$ cat config.mk
export PLATFORM = asap7
export DESIGN_NAME = bp_update_ctrl
export DESIGN_NICKNAME = d
export VERILOG_FILES = /design/src/rtl/bp_update_ctrl.sv
export SDC_FILE = /design/constraint.sdc
export NUM_CORES = 1
export LEC_CHECK = 0
export ABC_CLOCK_PERIOD_IN_PS = 700
export BUFFER_PORTS_ARGS = -buffer_cell BUFx4_ASAP7_75t_R
export CELL_PAD_IN_SITES_DETAIL_PLACEMENT = 1
export CELL_PAD_IN_SITES_GLOBAL_PLACEMENT = 1
export CORE_ASPECT_RATIO = 1.2
export CORE_MARGIN = 1
export CORE_UTILIZATION = 30
export CORNER = WC
export DETAILED_ROUTE_END_ITERATION = 8
export MAX_ROUTING_LAYER = M5
export PLACE_DENSITY = 0.63
export SKIP_CTS_REPAIR_TIMING = 1
export SYNTH_ARGS = -nofsm -noshare
export SYNTH_HDL_FRONTEND = slang
export SYNTH_SLANG_ARGS = --single-unit
$ cat constraint.sdc
# times in ps, capacitances in fF
create_clock -name clk -period 700 [get_ports clk]
set_clock_uncertainty 15 [all_clocks]
set_input_delay 105 -clock clk [delete_from_list [all_inputs] [get_ports clk]]
set_output_delay 105 -clock clk [all_outputs]
set_load 2 [all_outputs]
$ cat src/rtl/bp_update_ctrl.sv
// In-order branch tracking queue: fetch allocates, execute resolves out of order,
// resolved entries retire from the head as branch-predictor training updates.
module bp_update_ctrl #(
    parameter int DEPTH = 8,
    parameter int PC_W  = 32,
    parameter int TAG_W = 3
) (
    input  logic             clk,
    input  logic             rst,
    input  logic             alloc_vld,
    input  logic [PC_W-1:0]  alloc_pc,
    input  logic             alloc_pred,
    output logic             alloc_rdy,
    output logic [TAG_W-1:0] alloc_tag,
    input  logic             res_vld,
    input  logic [TAG_W-1:0] res_tag,
    input  logic             res_taken,
    output logic             upd_vld,
    output logic [PC_W-1:0]  upd_pc,
    output logic             upd_taken,
    output logic             mispredict,
    output logic [PC_W-1:0]  redirect_pc,
    output logic             redirect_taken,
    output logic [TAG_W:0]   count
);

    localparam int CW = TAG_W + 1;

    logic [PC_W-1:0]  pc_q [DEPTH];
    logic [DEPTH-1:0] pred_q;
    logic [DEPTH-1:0] resolved_q;
    logic [DEPTH-1:0] actual_q;
    logic [DEPTH-1:0] valid_q;
    logic [TAG_W-1:0] head;
    logic [TAG_W-1:0] tail;
    logic [CW-1:0]    count_q;

    logic             res_live;
    logic             res_accept;
    logic             mismatch;
    logic             do_alloc;
    logic             retire;
    logic [TAG_W-1:0] res_dist;

    // Age of slot idx relative to the head; larger means younger.
    function automatic logic [TAG_W-1:0] age_of(input int idx, input logic [TAG_W-1:0] hd);
        logic [TAG_W-1:0] t;
        t = TAG_W'(idx);
        return t - hd;
    endfunction

    assign res_live   = valid_q[res_tag];
    assign res_accept = res_vld && res_live && !resolved_q[res_tag];
    assign mismatch   = res_accept && (res_taken != pred_q[res_tag]);
    assign alloc_rdy  = (count_q != CW'(DEPTH)) && !mismatch;
    assign alloc_tag  = tail;
    assign do_alloc   = alloc_vld && alloc_rdy;
    assign retire     = (count_q != '0) && valid_q[head] && resolved_q[head];
    assign res_dist   = res_tag - head;
    assign count      = count_q;

    always_ff @(posedge clk or negedge rst) begin
        if (!rst) begin
            for (int i = 0; i < DEPTH; i++) begin
                pc_q[i] <= '0;
            end
            pred_q         <= '0;
            resolved_q     <= '0;
            actual_q       <= '0;
            valid_q        <= '0;
            head           <= '0;
            tail           <= '0;
            count_q        <= '0;
            upd_vld        <= 1'b0;
            upd_pc         <= '0;
            upd_taken      <= 1'b0;
            mispredict     <= 1'b0;
            redirect_pc    <= '0;
            redirect_taken <= 1'b0;
        end else begin
            if (res_accept) begin
                resolved_q[res_tag] <= 1'b1;
                actual_q[res_tag]   <= res_taken;
            end

            // A mismatch never coincides with an allocation (alloc_rdy is low).
            if (mismatch) begin
                for (int i = 0; i < DEPTH; i++) begin
                    if (age_of(i, head) > res_dist) begin
                        valid_q[i]    <= 1'b0;
                        resolved_q[i] <= 1'b0;
                    end
                end
                tail    <= res_tag + 1'b1;
                count_q <= CW'(res_dist) + CW'(1) - CW'(retire);
            end else begin
                if (do_alloc) begin
                    pc_q[tail]       <= alloc_pc;
                    pred_q[tail]     <= alloc_pred;
                    resolved_q[tail] <= 1'b0;
                    actual_q[tail]   <= 1'b0;
                    valid_q[tail]    <= 1'b1;
                    tail             <= tail + 1'b1;
                end
                count_q <= count_q + CW'(do_alloc) - CW'(retire);
            end

            if (retire) begin
                upd_vld          <= 1'b1;
                upd_pc           <= pc_q[head];
                upd_taken        <= actual_q[head];
                valid_q[head]    <= 1'b0;
                resolved_q[head] <= 1'b0;
                head             <= head + 1'b1;
            end else begin
                upd_vld <= 1'b0;
            end

            mispredict <= mismatch;
            if (mismatch) begin
                redirect_pc    <= pc_q[res_tag];
                redirect_taken <= res_taken;
            end
        end
    end

endmodule

$ cat asap7_excerpts/config.mk
# Excerpt of asap7/config.mk
# A value set with ?= is a default, which the design's own settings replace.
export DONT_USE_CELLS          = *x1p*_ASAP7* *xp*_ASAP7*
export DONT_USE_CELLS          += SDF* ICG*
export MIN_ROUTING_LAYER       ?= M2
export MIN_CLK_ROUTING_LAYER   ?= M4
export MAX_ROUTING_LAYER       ?= M7
$ cat asap7_excerpts/tech.lef
# Excerpt of asap7/lef/asap7_tech_1x_201209.lef
LAYER M1
  TYPE ROUTING ;
  DIRECTION VERTICAL ;
  PITCH 0.036 ;
  WIDTH 0.018 ;
END M1
LAYER M2
  TYPE ROUTING ;
  DIRECTION HORIZONTAL ;
  WIDTH 0.018 ;
  PITCH 0.045 0.036 ;
END M2
LAYER M3
  TYPE ROUTING ;
  DIRECTION VERTICAL ;
  PITCH 0.036 ;
  WIDTH 0.018 ;
END M3
LAYER M4
  TYPE ROUTING ;
  DIRECTION HORIZONTAL ;
  PITCH 0.048 ;
  WIDTH 0.024 ;
END M4
LAYER M5
  TYPE ROUTING ;
  DIRECTION VERTICAL ;
  PITCH 0.048 ;
  WIDTH 0.024 ;
END M5
LAYER M6
  TYPE ROUTING ;
  DIRECTION HORIZONTAL ;
  PITCH 0.064 ;
  WIDTH 0.032 ;
END M6
LAYER M7
  TYPE ROUTING ;
  DIRECTION VERTICAL ;
  PITCH 0.064 ;
  WIDTH 0.032 ;
  TYPE ROUTING ;
  DIRECTION VERTICAL ;
END M7
# Excerpt of asap7/lef/asap7sc7p5t_28_R_1x_220121a.lef
SITE asap7sc7p5t
  CLASS CORE ;
  SIZE 0.054 BY 0.270 ;
END asap7sc7p5t
$ cat asap7_excerpts/setRC.tcl
# Excerpt of asap7/setRC.tcl
# kohm/um and fF/um, for estimates until the routed wires are extracted.
set_layer_rc -layer M2 -resistance 4.62311E-02 -capacitance 1.84542E-01
set_layer_rc -layer M3 -resistance 3.63251E-02 -capacitance 1.53955E-01
set_layer_rc -layer M4 -resistance 2.03083E-02 -capacitance 1.89434E-01
set_layer_rc -layer M5 -resistance 1.93005E-02 -capacitance 1.71593E-01
set_layer_rc -layer M6 -resistance 1.18619E-02 -capacitance 1.76146E-01
set_layer_rc -layer M7 -resistance 1.25311E-02 -capacitance 1.47030E-01
set_wire_rc -signal -resistance 3.23151E-02 -capacitance 1.73323E-01
set_wire_rc -clock -resistance 5.13971E-02 -capacitance 1.44549E-01
$ cat asap7_excerpts/cells.lib
/* Parts of the Liberty data used for synthesis and timing (excerpt, values as in the source).
   Cells: for some kinds of gate, the type with the most instances after synthesis of run 1. Some
   cells of the worst setup path after synthesis of run 1 are included. Some of that path's arcs
   have their delay table, in full. Of an arc's conditions, only those that set its delay on the
   path are kept. Units and nominal conditions, the same in each file, are given once. Everything
   else is left out. */
/* asap7/lib/NLDM/asap7sc7p5t_AO_RVT_SS_nldm_211120.lib.gz */
library (asap7sc7p5t_AO_RVT_SS_nldm_211120) {
  delay_model : table_lookup;
  capacitive_load_unit (1,ff);
  leakage_power_unit : "1pW";
  time_unit : "1ps";
  voltage_unit : "1V";
  nom_temperature : 100;
  nom_voltage : 0.63;
  operating_conditions (PVT_0P63V_100C) {
    process : 1;
    temperature : 100;
    voltage : 0.63;
  }
  lu_table_template (delay_template_7x7_x1) {
    variable_1 : input_net_transition;
    variable_2 : total_output_net_capacitance;
  }
  cell (AO211x2_ASAP7_75t_R) {
    area : 0.23328;
    pin (Y) {
      direction : output;
      function : "(A1 * A2) + (B) + (C)";
      max_capacitance : 92.16;
      timing () {
        related_pin : "C";
        timing_sense : positive_unate;
        timing_type : combinational;
        when : "(A1 * !A2 * !B)";
        cell_fall (delay_template_7x7_x1) {
          index_1 ("5, 10, 20, 40, 80, 160, 320");
          index_2 ("1.44, 2.88, 5.76, 11.52, 23.04, 46.08, 92.16");
          values ( \
            "34.6524, 39.9359, 48.6037, 63.7007, 92.1329, 148.094, 259.685", \
            "35.7212, 41.0149, 49.6756, 64.7889, 93.2046, 149.173, 260.764", \
            "38.1993, 43.502, 52.1666, 67.278, 95.7119, 151.694, 263.29", \
            "43.6756, 48.9364, 57.5958, 72.7372, 101.164, 157.14, 268.741", \
            "51.4716, 56.9572, 65.923, 81.3501, 109.862, 165.843, 277.428", \
            "61.172, 66.8746, 75.9662, 91.6801, 120.579, 176.93, 288.512", \
            "71.6999, 78.0909, 87.7361, 103.462, 132.068, 188.476, 300.725" \
          );
        }
      }
    }
    pin (A1) {
      direction : input;
      capacitance : 0.843544;
    }
    pin (A2) {
      direction : input;
      capacitance : 0.793978;
    }
    pin (B) {
      direction : input;
      capacitance : 0.768002;
    }
    pin (C) {
      direction : input;
      capacitance : 0.807729;
    }
  }
  cell (AO21x1_ASAP7_75t_R) {
    area : 0.08748;
    leakage_power () {
      value : 1595.57;
    }
    pin (Y) {
      direction : output;
      function : "(A1 * A2) + (B)";
      max_capacitance : 46.08;
    }
    pin (A1) {
      direction : input;
      capacitance : 0.514506;
    }
    pin (A2) {
      direction : input;
      capacitance : 0.528252;
    }
    pin (B) {
      direction : input;
      capacitance : 0.529141;
    }
  }
}
/* asap7/lib/NLDM/asap7sc7p5t_INVBUF_RVT_SS_nldm_220122.lib.gz */
library (asap7sc7p5t_INVBUF_RVT_SS_nldm_211120) {
  lu_table_template (delay_template_7x7_x1) {
    variable_1 : input_net_transition;
    variable_2 : total_output_net_capacitance;
  }
  cell (INVx1_ASAP7_75t_R) {
    area : 0.04374;
    leakage_power () {
      value : 707.158;
    }
    pin (Y) {
      direction : output;
      function : "!A";
      max_capacitance : 46.08;
      timing () {
        related_pin : "A";
        timing_sense : negative_unate;
        timing_type : combinational;
        cell_fall (delay_template_7x7_x1) {
          index_1 ("5, 10, 20, 40, 80, 160, 320");
          index_2 ("0.72, 1.44, 2.88, 5.76, 11.52, 23.04, 46.08");
          values ( \
            "8.10077, 11.6397, 18.61, 32.5206, 60.4052, 116.053, 227.272", \
            "10.0385, 13.475, 20.5114, 34.4091, 62.2385, 117.783, 229.035", \
            "13.3213, 17.2632, 24.2587, 38.2193, 66.037, 121.527, 232.688", \
            "17.9629, 23.5335, 31.9242, 45.8725, 73.6283, 129.002, 240.03", \
            "24.2246, 32.2549, 44.0278, 61.344, 89.3587, 144.255, 254.776", \
            "32.7812, 43.8698, 60.0924, 84.6722, 119.795, 176.055, 286.655", \
            "43.8774, 59.4999, 82.2933, 116.631, 166.354, 236.966, 349.355" \
          );
        }
      }
    }
    pin (A) {
      direction : input;
      capacitance : 0.578766;
    }
  }
}
/* asap7/lib/NLDM/asap7sc7p5t_SEQ_RVT_SS_nldm_220123.lib */
library (asap7sc7p5t_SEQ_RVT_SS_nldm_220123) {
  cell (DFFASRHQNx1_ASAP7_75t_R) {
    area : 0.37908;
    leakage_power () {
      value : 4004.39;
    }
    pin (QN) {
      direction : output;
      function : "IQN";
      max_capacitance : 46.08;
    }
    pin (CLK) {
      direction : input;
      capacitance : 0.433982;
    }
    pin (D) {
      direction : input;
      capacitance : 0.527811;
    }
    pin (RESETN) {
      direction : input;
      capacitance : 0.704025;
    }
    pin (SETN) {
      direction : input;
      capacitance : 1.02641;
    }
    ff (IQN,IQNN) {
      clear : "!SETN";
      clocked_on : "CLK";
      next_state : "!D";
      preset : "!RESETN";
    }
  }
}
==> Use of the excerpt's cells after synthesis of run 1 <==
{ "synth_cell_usage": {"columns": ["lib_cell", "n", "total_area_um2"], "rows": [
  ["DFFASRHQNx1", 366, 138.743],
  ["AO21x1", 311, 27.206],
  ["INVx1", 226, 9.885],
  ["AO211x2", 1, 0.233],
  ["types not in the excerpt (35)", 1212, 123.813],
  ["all cells", 2116, 299.881]
]} }

==> Worst setup path after synthesis of run 1, arc by arc <==
No wires, ideal clock.
{ "synth_path_start": {"path_type": "input to register", "input_arrival_ps": 105.0} }
{ "synth_arcs": {"columns": ["lib_cell", "arc", "edges", "in_slew_ps", "fanout", "load_cap_fF", "cell_delay_ps", "out_arrival_ps"], "rows": [
  ["INVx1", "A to Y", "rise to fall", 0.0, 2, 1.63, 10.7, 115.7],
  ["BUFx6f", "A to Y", "fall to fall", 18.4, 10, 5.90, 31.8, 147.5],
  ["OR3x1", "B to Y", "fall to fall", 17.3, 1, 0.51, 43.4, 190.9],
  ["BUFx2", "A to Y", "fall to fall", 17.1, 7, 3.41, 38.0, 228.9],
  ["OA22x2", "B1 to Y", "fall to fall", 24.4, 1, 0.37, 40.3, 269.2],
  ["OA211x2", "C to Y", "fall to fall", 14.1, 1, 0.59, 54.5, 323.7],
  ["BUFx3", "A to Y", "fall to fall", 20.1, 9, 5.31, 38.3, 362.0],
  ["AO211x2", "C to Y", "fall to fall", 25.0, 9, 6.84, 56.4, 418.4],
  ["BUFx6f", "A to Y", "fall to fall", 43.5, 10, 7.26, 41.5, 459.8],
  ["BUFx2", "A to Y", "fall to fall", 20.2, 10, 4.97, 43.4, 503.2],
  ["AND2x2", "A to Y", "fall to fall", 31.7, 2, 2.88, 44.0, 547.2],
  ["AOI21x1", "A2 to Y", "fall to rise", 22.5, 1, 1.84, 26.6, 573.9],
  ["FAx1", "B to CON", "rise to fall", 41.7, 1, 0.77, 34.8, 608.7],
  ["XNOR2x2", "B to Y", "fall to rise", 43.0, 1, 0.86, 50.9, 659.6],
  ["XNOR2x2", "B to Y", "rise to fall", 17.1, 1, 0.49, 51.4, 710.9],
  ["AND2x2", "B to Y", "fall to fall", 14.3, 1, 0.53, 28.7, 739.6],
  ["AO21x1", "B to Y", "fall to fall", 11.4, 1, 0.52, 31.6, 771.2]
]} }
{ "synth_path_end": {"arrival_ps": 771.2, "t_required_ps": 673.1, "slack_ps": -98.2} }

==> results of run 1 <==
## how the worst max path moves through the flow
stage	from	slack, ps	to
4_1_cts	valid_q[3]	-45	alloc_rdy
2_1_floorplan	res_tag[1]	-73	count[2]
6_report	valid_q[7]	-3	count[2]
5_1_grt	valid_q[7]	-12	count[2]
3_5_place_dp	res_tag[0]	-49	valid_q[7]
3_3_place_gp	res_tag[0]	-36	valid_q[7]
## per-stage QoR
| stage | cells | hold slack (ps) | cell area, um^2 |
|---|---|---|---|
| final | 2919 | 8.00 | 345 |
| after floorplan | 2481 | 61.8 | 316 |
| after global routing | 2919 | 1.48 | 345 |
| after CTS | 2885 | -62.4 | 342 |
| after global placement | 2844 | 75.7 | 333 |
| after detailed placement | 2844 | 73.7 | 333 |
## area by class of cell
| cell class | instances | area [um^2] |
|---|---|---|
| flip-flops and latches | 366 | 139 |
| tie cells | 366 | 16.0 |
| well taps | 318 | 9.27 |
| inverters | 229 | 10.4 |
| clock inverters | 7 | 0.627 |
| fillers | 5584 | 642 |
| multi-input cells | 1338 | 136 |
| repair buffers | 261 | 25.9 |
| clock buffers | 34 | 8.25 |
## per-layer routing
| layer | GRT usage (%) | wire, um |
|---|---|---|
| M5 | 1.49 | 175 |
| M6 | - | 0 |
| M4 | 1.61 | 731 |
| M7 | - | 0 |
| M3 | 19.8 | 4540 |
| M2 | 22.5 | 3620 |
## flip-flops by register name (all words and copies together), names as in the netlist, 3 cells and up
name         count
count            4
pc_q           256
alloc_tag        3
upd_pc          32
actual_q         8
head             3
pred_q           8
redirect_pc     32
resolved_q       8
valid_q          8
## critical path, cell delays in order (launching register included)
cell and delay [ps]:
DFFASRHQNx1 110, OR4x1 64, OA211x2 54, OA211x2 58
AO211x2 44, BUFx3 32, AND2x4 28, XNOR2x2 45
NAND2x1 17, FAx1 37, XNOR2x2 64, XNOR2x2 43
AND2x2 28, AO21x1 23
## placed cells by master, fill, tap and decap left out, types with 37 or more instances in the layout
cell type	instances
OA211x2	145
OA22x2	37
INVx1	220
NOR2x1	136
TIEHIx1	366
NAND2x1	157
AO21x1	311
BUFx2	82
OR3x1	92
DFFASRHQNx1	366
BUFx4	115
OAI22x1	93
AND2x2	112
OA21x2	102
## power by group
part	switching (W)	internal [W]	total (W)
combinational	0.000642	0.000734	0.00138
sequential	0.000213	0.000838	0.00105
clock	0.000178	0.000195	0.000373
total	0.00103	0.00177	0.00280
## logic make-up (layout without fill, tap and decap cells)
kind of cell,after synthesis,count (layout)
AOI/OAI and AO/OA,737,737
DFF,366,366
and+or+nand+nor,575,575
xor gates and xnor gates,17,17
other,1,366
buffers and inverters,411,531
adders and majority gates,9,9
==> run summary, run 1 <==
setup TNS - -3.42 ps
pre-CTS WS - -49.2 ps
per-cell routed wire length - 3.11 um
worst r2r src - valid_q[7]
final hold vios - 0
Lkg Pwr - 3270 nW
CTS Buf Count - 23
CP required - 784 ps
complex-gate fraction of the synthesized area - 26.7%
vias - 22900
Slew Viols, Final - 0
Die X - 30.9 um
asr flop ratio synth - 100%
simple-gate share of the synthesized area - 17.2%
overall routed net length - 9070 um
most numerous cell in the Yosys netlist - DFFASRHQNx1
Diodes inserted - 0
boundary pin count - 117
Synth top area share - 46.3%
maximum VDD drop - 0.00336 V
Tot GR Track Use - 12.2%
largest family of logic cells by synthesized area - compound AO/OA/AOI/OAI gates
IO Port Bufs - 116
RSZ-0062 raised after global routing - yes
Antenna Violating Nets Remaining - 0
clock slew at the register clock pins of the worst setup and hold paths - 25 ps
critical path class - flip-flop to flip-flop
worst reg2reg path endpoint - count[2]
GP Congestion - 0.638
adder-cell area share of the yosys netlist - 0.467%
Iteration-0 DRC Markers - 577
CP Capture Type - flip-flop
sequential area share after synthesis - 46.3%
Final Util - 35.0%
Worst Path Arrival - 788 ps
first-pass GRT wire length - 13100 um
gr ovfl total - 0
worst reg-to-reg path cell count - 13
maximum root-to-sink buffer count - 3
FF-to-FF setup slack - -3 ps
ys flop type - DFFASRHQNx1
Num Clock Sinks - 366
fmax - 1.42 GHz
Total Power - 0.00280 W
minimum clock period - 703 ps
worst-path maximum fanout - 3
final period utilization - 100%
yosys warns - 1
Worst Tran Pin Value - 286 ps
Max Cap Violations - 0
fraction of layout cells with a size suffix above 1 - 28.8%
Chip Height - 36.6 um
setup violators final - 1
Hold/Removal Path Class - input pin to asynchronous set/reset pin
pwr/cell area - 8120 mW/mm^2
Layout Nets - 2629
vias in the first global route - 20600
1st-pass router iterations - 4
Area Growth Syn to Fin - 15.0%
DIE AREA - 0.00113 mm^2
largest area contributor in the netlist - DFFASRHQNx1
status - finished with violations
syn avg cell area - 0.142 um^2
largest cells by area after synthesis - DFFASRHQNx1 (46%), AO21x1 (9.1%), OA211x2 (5.6%), NAND2x1 (4.6%), OAI22x1 (4.5%)
CTS tree - built
violations in the final reports - negative setup slack
H-tree depth - 1
Netlist cell types - 39
post-route DRC violation count - 0
instance count of the mapped netlist - 2116
Startpoint Class - flip-flop
XOR/XNOR Fraction of Synth Area - 0.909%
synth cell count leaders - DFFASRHQNx1 (366), AO21x1 (311), INVx1 (226), NAND2x1 (158), OA211x2 (145)
Core Footprint - 987 um^2
Seq cells post-synth - 366
Synth Cell Area - 300 um^2
Final HPWL DP - 5720 um
setup slack after layout - -3.42 ps
Via density - 7.83
Root Buffer - BUFx8
effective utilization at floorplan - 30.4%
largest net degree at the start of global routing - 93
Worst-Skew Late Latency - 140 ps
Slew HR - 10.6%
row count - 127
(Power assumes the default switching activity.)
==> inputs of run 2 (changes only) <==
--- a/config.mk
+++ b/config.mk
@@ -6,7 +6,7 @@
 export NUM_CORES = 1
 export LEC_CHECK = 0
 export ABC_CLOCK_PERIOD_IN_PS = 700
-export BUFFER_PORTS_ARGS = -buffer_cell BUFx4_ASAP7_75t_R
+export BUFFER_PORTS_ARGS = -buffer_cell BUFx2_ASAP7_75t_R
 export CELL_PAD_IN_SITES_DETAIL_PLACEMENT = 1
 export CELL_PAD_IN_SITES_GLOBAL_PLACEMENT = 1
 export CORE_ASPECT_RATIO = 1.2
==> run summary, run 2 (synthesized netlist as in run 1, its figures left out) <==
status - finished with violations
violations in the final reports - negative setup slack
final hold vios - 0 (unchanged)
per-cell routed wire length - 3.13 um (+0.60%)
Worst Path Arrival - 810 ps (+22 ps)
CTS Buf Count - 22 (-4.3%)
worst-path maximum fanout - 20 (+17)
fmax - 1.42 GHz (about the same)
Placed Cells - 2854 (+0.35%)
Final HPWL DP - 5800 um (+1.4%)
Slew HR - 5.25% (-5.4 points)
clock slew at the register clock pins of the worst setup and hold paths - 24 ps (about the same)
setup violators final - 4 (+3)
Root Buffer - BUFx8
gr ovfl total - 0 (unchanged)
Layout Nets - 2644 (+0.57%)
Iteration-0 DRC Markers - 552 (-4.3%)
H-tree depth - 1 (unchanged)
Area Growth Syn to Fin - 14.7%
Hold/Removal Path Class - input pin to asynchronous set/reset pin
Core Footprint - 987 um^2 (unchanged)
setup TNS - -4.54 ps (-1.12 ps)
Antenna Violating Nets Remaining - 0 (unchanged)
pwr/cell area - 8150 mW/mm^2 (+0.27%)
Chip Height - 36.6 um (unchanged)
RSZ-0062 raised after global routing - yes
row count - 127 (unchanged)
most frequent cells in the layout - DFFASRHQNx1 (366), TIEHIx1 (366), AO21x1 (311), INVx1 (220), BUFx2 (194)
GP Congestion - 0.650 (+1.9%)
Biggest register - pc_q
Sw Ratio - 37.0% (+0.078 points)
pre-CTS WS - -39.7 ps (+9.50 ps)
post-route DRC violation count - 0 (unchanged)
effective utilization at floorplan - 30.4% (unchanged)
minimum clock period - 704 ps (+0.431 ps)
Slew Viols, Final - 0 (unchanged)
Clk pwr share - 14.1% (+0.8 points)
maximum VDD drop - 0.00414 V (+23%)
critical path class - flip-flop to flip-flop
Int Pwr - 0.00176 W (-0.14%)
Die X - 30.9 um (unchanged)
switching power - 0.00104 W (+0.19%)
CTS tree - built
Startpoint Class - flip-flop
overall routed net length - 9170 um (+1.1%)
DIE AREA - 0.00113 mm^2 (unchanged)
Max Cap Violations - 0 (unchanged)
Via density - 7.78 (-0.68%)
IO Port Bufs - 116 (unchanged)
Worst-Skew Late Latency - 138 ps (-2 ps)
Lkg Pwr - 3280 nW (about the same)
top flop regs - pc_q (256), redirect_pc (32), upd_pc (32)
largest net degree at the start of global routing - 91 (-2.2%)
Tot GR Track Use - 12.4% (+0.17 points)
boundary pin count - 117 (unchanged)
Logic pwr share - 48.4% (-0.8 points)
CP required - 806 ps (+22 ps)
Reg power frac - 37.5% (about the same)
1st-pass router iterations - 4 (unchanged)
final period utilization - 101% (about the same)
worst setup path start - valid_q[7]
vias - 22800 (-0.17%)
Diodes inserted - 0 (unchanged)
setup slack after layout - -3.85 ps (-0.431 ps)
maximum root-to-sink buffer count - 3 (unchanged)
Num Clock Sinks - 366 (unchanged)
fraction of layout cells with a size suffix above 1 - 29.2% (+0.45 points)
Cell Count, Final, Fillers Out - 2934 (+0.51%)
first-pass GRT wire length - 13300 um (+1.4%)
worst r2r src - valid_q[7]
CP Capture Type - flip-flop
max reg flops - 256 (unchanged)
vias in the first global route - 20700 (+0.56%)
Worst Tran Pin Value - 303 ps (+17.2 ps)
run 2: through the flow:
step                      hold WS, ps  instance area [um^2]  total power (W)  utilization (%)
after floorplan                  61.8                   316          0.00214                -
after global routing           0.0230                   344          0.00290             34.9
after global placement           72.5                   331          0.00238             33.5
final                            7.41                   344          0.00280             34.9
after CTS                       -37.4                   341          0.00280             34.5
after detailed placement         71.5                   331          0.00240             33.5
run 2: area by class of cell:
| class | instances | area, um^2 |
|---|---|---|
| repair buffers | 277 | 24.1 |
| flip-flops and latches | 366 | 139 |
| multi-input cells | 1338 | 136 |
| clock buffers | 36 | 9.24 |
| tie cells | 366 | 16.0 |
| well taps | 318 | 9.27 |
| fillers | 5565 | 643 |
| clock inverters | 4 | 0.350 |
| inverters | 229 | 10.4 |
run 2: worst max-delay path, stage by stage (launching register included):
cell and delay (ps):
DFFASRHQNx1 108, OR4x1 63, OA211x2 55, OA211x2 59
AO211x2 44, BUFx6f 30, BUFx2 30, BUFx2 34
BUFx10 46, BUFx3 65, OR5x1 92, OA21x2 38
run 2: power by group through the flow:
stage / clock network (W) / registers (W) / logic [W]
final: 0.000394 / 0.00105 / 0.00136
after global routing: 0.000415 / 0.00107 / 0.00142
after CTS: 0.000401 / 0.00105 / 0.00135
after detailed placement: 0 / 0.00106 / 0.00134
after global placement: 0 / 0.00106 / 0.00133
after floorplan: 0 / 0.00102 / 0.00112
run 2: path summary, 6_finish.rpt:
path,end,slack [ps],cells past startpoint
worst max-delay path,redirect_pc[31],-4,11
worst min-delay path,pc_q[158],7,3
worst max register to register,redirect_pc[31],-4,11
worst min register to register,redirect_pc[18],70,1
max in group asynchronous,upd_pc[12],478,4
min in group clk,pc_q[77],9,2
run 2: per-layer routing:
layer / vias to the layer above / global-route usage [%] / wire [um] / part of all wire, %
M1: 7824 / - / - / -
M2: 13600 / 23.3 / 3720 / 41
M3: 1263 / 19.9 / 4570 / 50
M4: 132 / 1.50 / 718 / 7.8
M5: 0 / 1.47 / 160 / 1.7
M6: 0 / - / 0 / 0
M7: - / - / 0 / 0
